### src/rtl/bcd_pkg.sv
// Shared constants for the sequential binary-to-BCD converter.
package bcd_pkg;

  typedef enum logic {
    ST_IDLE = 1'b0,
    ST_CONV = 1'b1
  } state_t;

  localparam int        BCD_W      = 4;
  localparam logic [3:0] ADJ_THRESH = 4'd5;
  localparam logic [3:0] ADJ_VAL    = 4'd3;

  // 10^n as a constant function, used for the digit-capacity check.
  function automatic longint unsigned pow10(input int n);
    longint unsigned p;
    p = 1;
    for (int i = 0; i < n; i++) p = p * 10;
    return p;
  endfunction

endpackage

### src/rtl/bcd_digit_adj.sv
// One BCD nibble's add-3 correction applied before each shift.
import bcd_pkg::*;

module bcd_digit_adj (
  input  logic [3:0] i_nib,
  output logic [3:0] o_nib
);

  // 4-bit add; a nibble >= 5 never exceeds 9 here, so no carry is lost.
  assign o_nib = (i_nib >= ADJ_THRESH) ? (i_nib + ADJ_VAL) : i_nib;

endmodule

### src/rtl/bcd_seq_converter.sv
// Iterative double-dabble converter: one input bit per clock, registered
// result that only changes on completion or reset.
import bcd_pkg::*;

module bcd_seq_converter #(
  parameter int WIDTH_IN = 8,
  parameter int DIGITS   = 3
) (
  input  logic                  i_clk,
  input  logic                  i_rst,
  input  logic                  i_start,
  input  logic [WIDTH_IN-1:0]   i_bin,
  output logic                  o_busy,
  output logic                  o_done,
  output logic [4*DIGITS-1:0]   o_bcd
);

  localparam int BCD_BITS = BCD_W * DIGITS;
  localparam int SR_W     = BCD_BITS + WIDTH_IN;
  localparam int CNT_W    = ($clog2(WIDTH_IN) > 0) ? $clog2(WIDTH_IN) : 1;
  localparam logic [CNT_W-1:0] CNT_LAST = CNT_W'(WIDTH_IN - 1);

  generate
    if (pow10(DIGITS) < (64'd1 << WIDTH_IN)) begin : g_bad_digits
      $error("bcd_seq_converter: DIGITS too small for WIDTH_IN");
    end
  endgenerate

  state_t               r_state, w_next_state;
  logic [SR_W-1:0]      r_sr;
  logic [CNT_W-1:0]     r_cnt;
  logic [BCD_BITS-1:0]  r_bcd;
  logic                 r_done;
  logic [SR_W-1:0]      w_adj, w_shift;
  logic                 w_load, w_step, w_last;

  generate
    for (genvar g = 0; g < DIGITS; g++) begin : g_adj
      bcd_digit_adj u_adj (
        .i_nib (r_sr[WIDTH_IN + g*BCD_W +: BCD_W]),
        .o_nib (w_adj[WIDTH_IN + g*BCD_W +: BCD_W])
      );
    end
  endgenerate

  assign w_adj[WIDTH_IN-1:0] = r_sr[WIDTH_IN-1:0];
  assign w_shift             = {w_adj[SR_W-2:0], 1'b0};

  always_ff @(posedge i_clk) begin
    if (i_rst) r_state <= ST_IDLE;
    else       r_state <= w_next_state;
  end

  always_comb begin
    w_next_state = r_state;
    w_load       = 1'b0;
    w_step       = 1'b0;
    w_last       = 1'b0;
    case (r_state)
      ST_IDLE: begin
        if (i_start) begin
          w_next_state = ST_CONV;
          w_load       = 1'b1;
        end
      end
      ST_CONV: begin
        w_step = 1'b1;
        if (r_cnt == CNT_LAST) begin
          w_next_state = ST_IDLE;
          w_last       = 1'b1;
        end
      end
      default: w_next_state = ST_IDLE;
    endcase
  end

  always_ff @(posedge i_clk) begin
    if (i_rst) begin
      r_sr   <= '0;
      r_cnt  <= '0;
      r_bcd  <= '0;
      r_done <= 1'b0;
    end else begin
      r_done <= w_last;
      if (w_load) begin
        r_sr  <= {{BCD_BITS{1'b0}}, i_bin};
        r_cnt <= '0;
      end else if (w_step) begin
        r_sr  <= w_shift;
        r_cnt <= w_last ? '0 : r_cnt + 1'b1;
      end
      // Publish only the finished field so the display never sees partial sums.
      if (w_last) r_bcd <= w_shift[SR_W-1 -: BCD_BITS];
    end
  end

  assign o_busy = (r_state == ST_CONV);
  assign o_done = r_done;
  assign o_bcd  = r_bcd;

endmodule

### config.mk
export PLATFORM = asap7
export DESIGN_NAME = bcd_seq_converter
export DESIGN_NICKNAME = d
export VERILOG_FILES = /design/src/rtl/bcd_pkg.sv /design/src/rtl/bcd_digit_adj.sv /design/src/rtl/bcd_seq_converter.sv
export SDC_FILE = /design/constraint.sdc
export NUM_CORES = 1
export LEC_CHECK = 0
export BUFFER_PORTS_ARGS = -buffer_cell BUFx3_ASAP7_75t_R
export CAP_MARGIN = 5
export CORE_MARGIN = 1
export CORE_UTILIZATION = 50
export CORNER = BC
export DETAILED_ROUTE_END_ITERATION = 16
export GPL_TIMING_DRIVEN = 1
export PLACE_DENSITY_LB_ADDON = 0.2
export SYNTH_ARGS = -nofsm -noshare
export SYNTH_HDL_FRONTEND = slang
export SYNTH_SLANG_ARGS = --single-unit
export TNS_END_PERCENT = 10
### constraint.sdc
# times in ps, capacitances in fF
create_clock -name i_clk -period 170 [get_ports i_clk]
set_input_delay 8.5 -clock i_clk [delete_from_list [all_inputs] [get_ports i_clk]]
set_output_delay 8.5 -clock i_clk [all_outputs]
set_load 0.5 [all_outputs]
Word-level counts from Yosys, hierarchy flattened
Index checks and enable logic that the tools add are counted.

Bitwise gates (word level): 1. Multiplexer cells: 13. Eq/ne operators: 1. Order comparisons: 3. $add $sub $neg: 4. Reduce and logical (&&, ||, !) cells: 2.

Operator list (number): 2-to-1 mux 8 bit (2); >= comparator 4 x 3 -> 1 bit, second input constant (3); adder 4 x 2 -> 4 bit, second input constant (2); 2-to-1 mux 4 bit (2); 2-to-1 mux 1 bit (6); 2-to-1 mux 3 bit (2); adder 3 x 1 -> 3 bit, second input constant (1); adder 3 x 2 -> 3 bit, second input constant (1); == test 3 bit, second input constant (1); one-hot mux 1 bit (2 select lines) (1); nonzero test 2 bit (1); OR reduction 2 bit (1); NOT 1 bit (1).

Register bits: 37. Logic and storage cells: 30. Input port bits: 11.

Depth between registers and ports, before layout
Depth after elaboration: 4. Gate-level depth with buffers: 6.

By module
Synthesis repeated with hierarchy kept, for this count alone.

Cell total of the unflattened synthesis: 187. Area total of the unflattened synthesis: 25.136 µm².

By module, submodules not included: bcd_seq_converter (cells each 148, seq. area each 10.789 µm², area an instance 21.287 µm², instances 1); bcd_digit_adj (cells each 13, seq. area each 0.000 µm², area an instance 1.283 µm², instances 3).

Least setup slack after synthesis
OpenSTA, ideal clock, no wires.

Path kind: register to register. Start: register r_state, in the netlist o_busy. End: register r_bcd[3], in the netlist o_bcd[3]. Setup slack: 12.6 ps. Setup time: 13.7 ps. Arrival time: 143.6 ps. Required time: 156.3 ps. Stages on the path, launching flop included: 7. Path through: DFFHQNx1 > BUFx6f > OR3x2 > OR3x1 > BUFx6f > BUFx12f > OAI22x1.

Word-level cells in the longest chain between the ends: 1.

Ends and longest elaborated chain: start, declared (line bcd_seq_converter.sv:29) `state_t r_state, w_next_state;`; start signal, assigned (line bcd_seq_converter.sv:51) `else r_state <= w_next_state;`; 2-to-1 mux 1 bit (line bcd_seq_converter.sv:59) `case (r_state)`; end signal, assigned (line bcd_seq_converter.sv:93) `if (w_last) r_bcd <= w_shift[SR_W-1 -: BCD_BITS];`; end, declared (line bcd_seq_converter.sv:32) `logic [BCD_BITS-1:0] r_bcd;`.

Every way passes these cells. A chain may end at the register's enable or synchronous reset.

Final worst setup path
Start: register r_state, in the netlist o_busy. End: output port o_busy.

RTL lines: end, declared (line bcd_seq_converter.sv:13) `output logic o_busy,`.

No word-level cell between the ends.

==> impl_metrics.toml <==
[die]
die_area_um2 = 83.2
io-pin-count = 25
fp.dieH_um = 9.12
rows = 26
die_x_um = 9.12
initial_core_util = 0.511
coreArea_um2 = 49.7

[route]
wl_m2_um = 160
firstDrtPassIters = 2
drt_iter0_drc = 15
highest_layer = "M5"
drc = 0
wl_m3_um = 210
via_per_inst = 6.25
vias = 1705
wl_m4_um = 24
wirelength_um = 413
wl_per_cell_um = 1.51
ant_nets = 0

[clock_tree]
clock_latency_ps = 38
clkTransAtPathRegs_ps = 23
root_buffer = "BUFx2"
cts_tree = "done"
htree_levels = 2
clockBufferDepth = 2
cts-buffers-inserted = 5
clock_sinks = 37
cts_setup_buffers = 0

[sta]
fin_crit_sh = 0.933
setup_viol = 0
finalHoldViolations = 0
rsz0062_at_grt = "no"
maxSlewViolCount = 0
fmax_mhz = 6300
finClkSkew_ps = 2.75
tns_ps = 0
min_period_ps = 159
tightestPinTransition_ps = 70.2
slew_headroom = 0.781

[run_status]
outcome = "finished clean"

[cells_and_area]
syn2layout_area_growth_pct = 17.9
fin_util = 0.602
antenna_cells = 0
drive_gt1_frac = 0.407
final_area_um2 = 29.9
fin_nets = 231

[placement]
portBuffers = 24
placed_cell_area_um2 = 28.5
dp_hpwl_um = 312
gp_congestion = 0.554

[synth]
synth_top_area_frac = 0.425
syn_area_um2 = 25.4
yosys-top-cells-area = "DFFHQNx1 43%, AOI211x1 6.9%, OAI22x1 6.9%"
synthCells = 182
synth_flop_cell = "DFFHQNx1"
synth.largest_area_cell = "DFFHQNx1"
synth_seq_cells = 37
synth.most_common_cell = "DFFHQNx1"
syn_avg_cell_area_um2 = 0.139
yosys_warnings = 1
ys_async_sr_fraction = 0
synth_fp_nets = 193
yosysUniqueCellTypes = 23
yosys-top-cells-count = "37 x DFFHQNx1, 22 x INVx1, 19 x NAND2x1"
ys_seq_area_frac = 0.425

[setup_path]
path_buf_inv = 3
cp.required_ps = 162
crit_family = "buffers and inverters"
start_kind = "flip-flop"
arrival_ps = 150
critPathKind = "flip-flop to output port"
crit_chain = "INVx2 > BUFx3 > BUFx3"
critPathMaxFanout = 8
cp-end-kind = "output port"
crit_top_cell = "BUFx3"
max_stage_delay_ps = 51
critical_path.slowest_cell = "DFFHQNx1"

[hold_path]
hold_path_class = "primary input to flip-flop"

[power_and_ir_drop]
p_leak_uw = 0.0176
vdd_ir_drop_max_v = 0.00403
power.density_mw_per_mm2 = 20700

[global_routing]
grt_pass1_wl_um = 691
grt-ovfl-total = 0
grt_start_max_net_pins = 19
first_global_vias = 1641
grt_usage = 0.0634

[run]
max_cap_viol_count = 0
## per-layer routing
metal  global-route usage  vias up
M7                      0        -
M5                 0.0250        0
M3                  0.130       64
M2                  0.130      927
M1                      -      691
M4                 0.0239       23
M6                      0        0
## metrics by stage
stage	std cells	worst slack (ps)	hold slack [ps]	total power (uW)
final	273	11.4	4.28	620
after global routing	273	5.48	2.68	635
after CTS	273	0.149	3.83	622
after detailed placement	254	20.4	27.9	462
after global placement	254	22.0	27.6	460
after floorplan	182	12.6	22.4	446
## cell families (layout without fill, tap and decap cells)
kind of cell	Yosys count	count (layout)	synth area share
AND/OR/NAND/NOR	40	40	0.141
AO/OA/AOI/OAI	67	67	0.321
flip-flops	37	37	0.425
buffers and inverters	34	73	0.0868
XOR/XNOR	4	4	0.0253
## placed cells by master, fill, tap and decap left out
cell	synthesis	routed
OR3x2	1	1
NAND3x1	1	1
XOR2x2	1	1
OR2x2	8	8
AOI211x1	10	10
OAI21x1	2	2
AND3x1	2	2
INVx1	22	21
OA21x2	11	11
AOI21x1	7	7
XNOR2x2	3	3
AO21x1	15	15
OA211x2	10	10
NAND2x1	19	19
NOR2x1	4	4
BUFx2	7	19
BUFx3	2	31
OR3x1	1	1
INVx2	0	1
BUFx6f	2	1
AND2x2	4	4
OAI22x1	12	12
DFFHQNx1	37	37
## state kept, by name, summed over array words and instances (netlist names)
name	cells
r_sr	20
o_bcd	12
r_cnt	3
o_busy	1
o_done	1
## power breakdown
group          switching [uW]  total, uW  internal [uW]
clock network             103        165           62.0
logic                    49.8        100           50.6
registers                13.6        354            341
total                     167        620            453
## layout make-up
| cell class | instances | area, um^2 |
|---|---|---|
| inverter | 22 | 0.977 |
| multi-input combinational | 111 | 12.4 |
| tap | 52 | 1.52 |
| clock buffer | 8 | 0.583 |
| timing repair buffer | 43 | 3.66 |
| fill | 253 | 19.8 |
| sequential | 37 | 10.8 |
## final timing paths
check / cells past startpoint / start / endpoint / slack (ps)
min reg2reg: 1 / o_bcd[6] / o_bcd[6] / 36
max reg2reg: 4 / o_busy / o_bcd[7] / 13
min: 4 / i_rst / r_sr[0] / 4
max: 3 / o_busy / o_busy / 11
## worst reg2reg max path, stage by stage, from the launching register on
cell and delay [ps]:
DFFHQNx1 51, OR3x2 35, OR3x1 25, BUFx3 21, OAI22x1 15
## repair_timing
item                                   CTS  global route
resized for setup                        0             1
setup endpoints to repair                0             1
hold buffers                            11             0
endpoints found under the hold margin    9             0
Note: power is estimated with default switching activity, not from simulation.
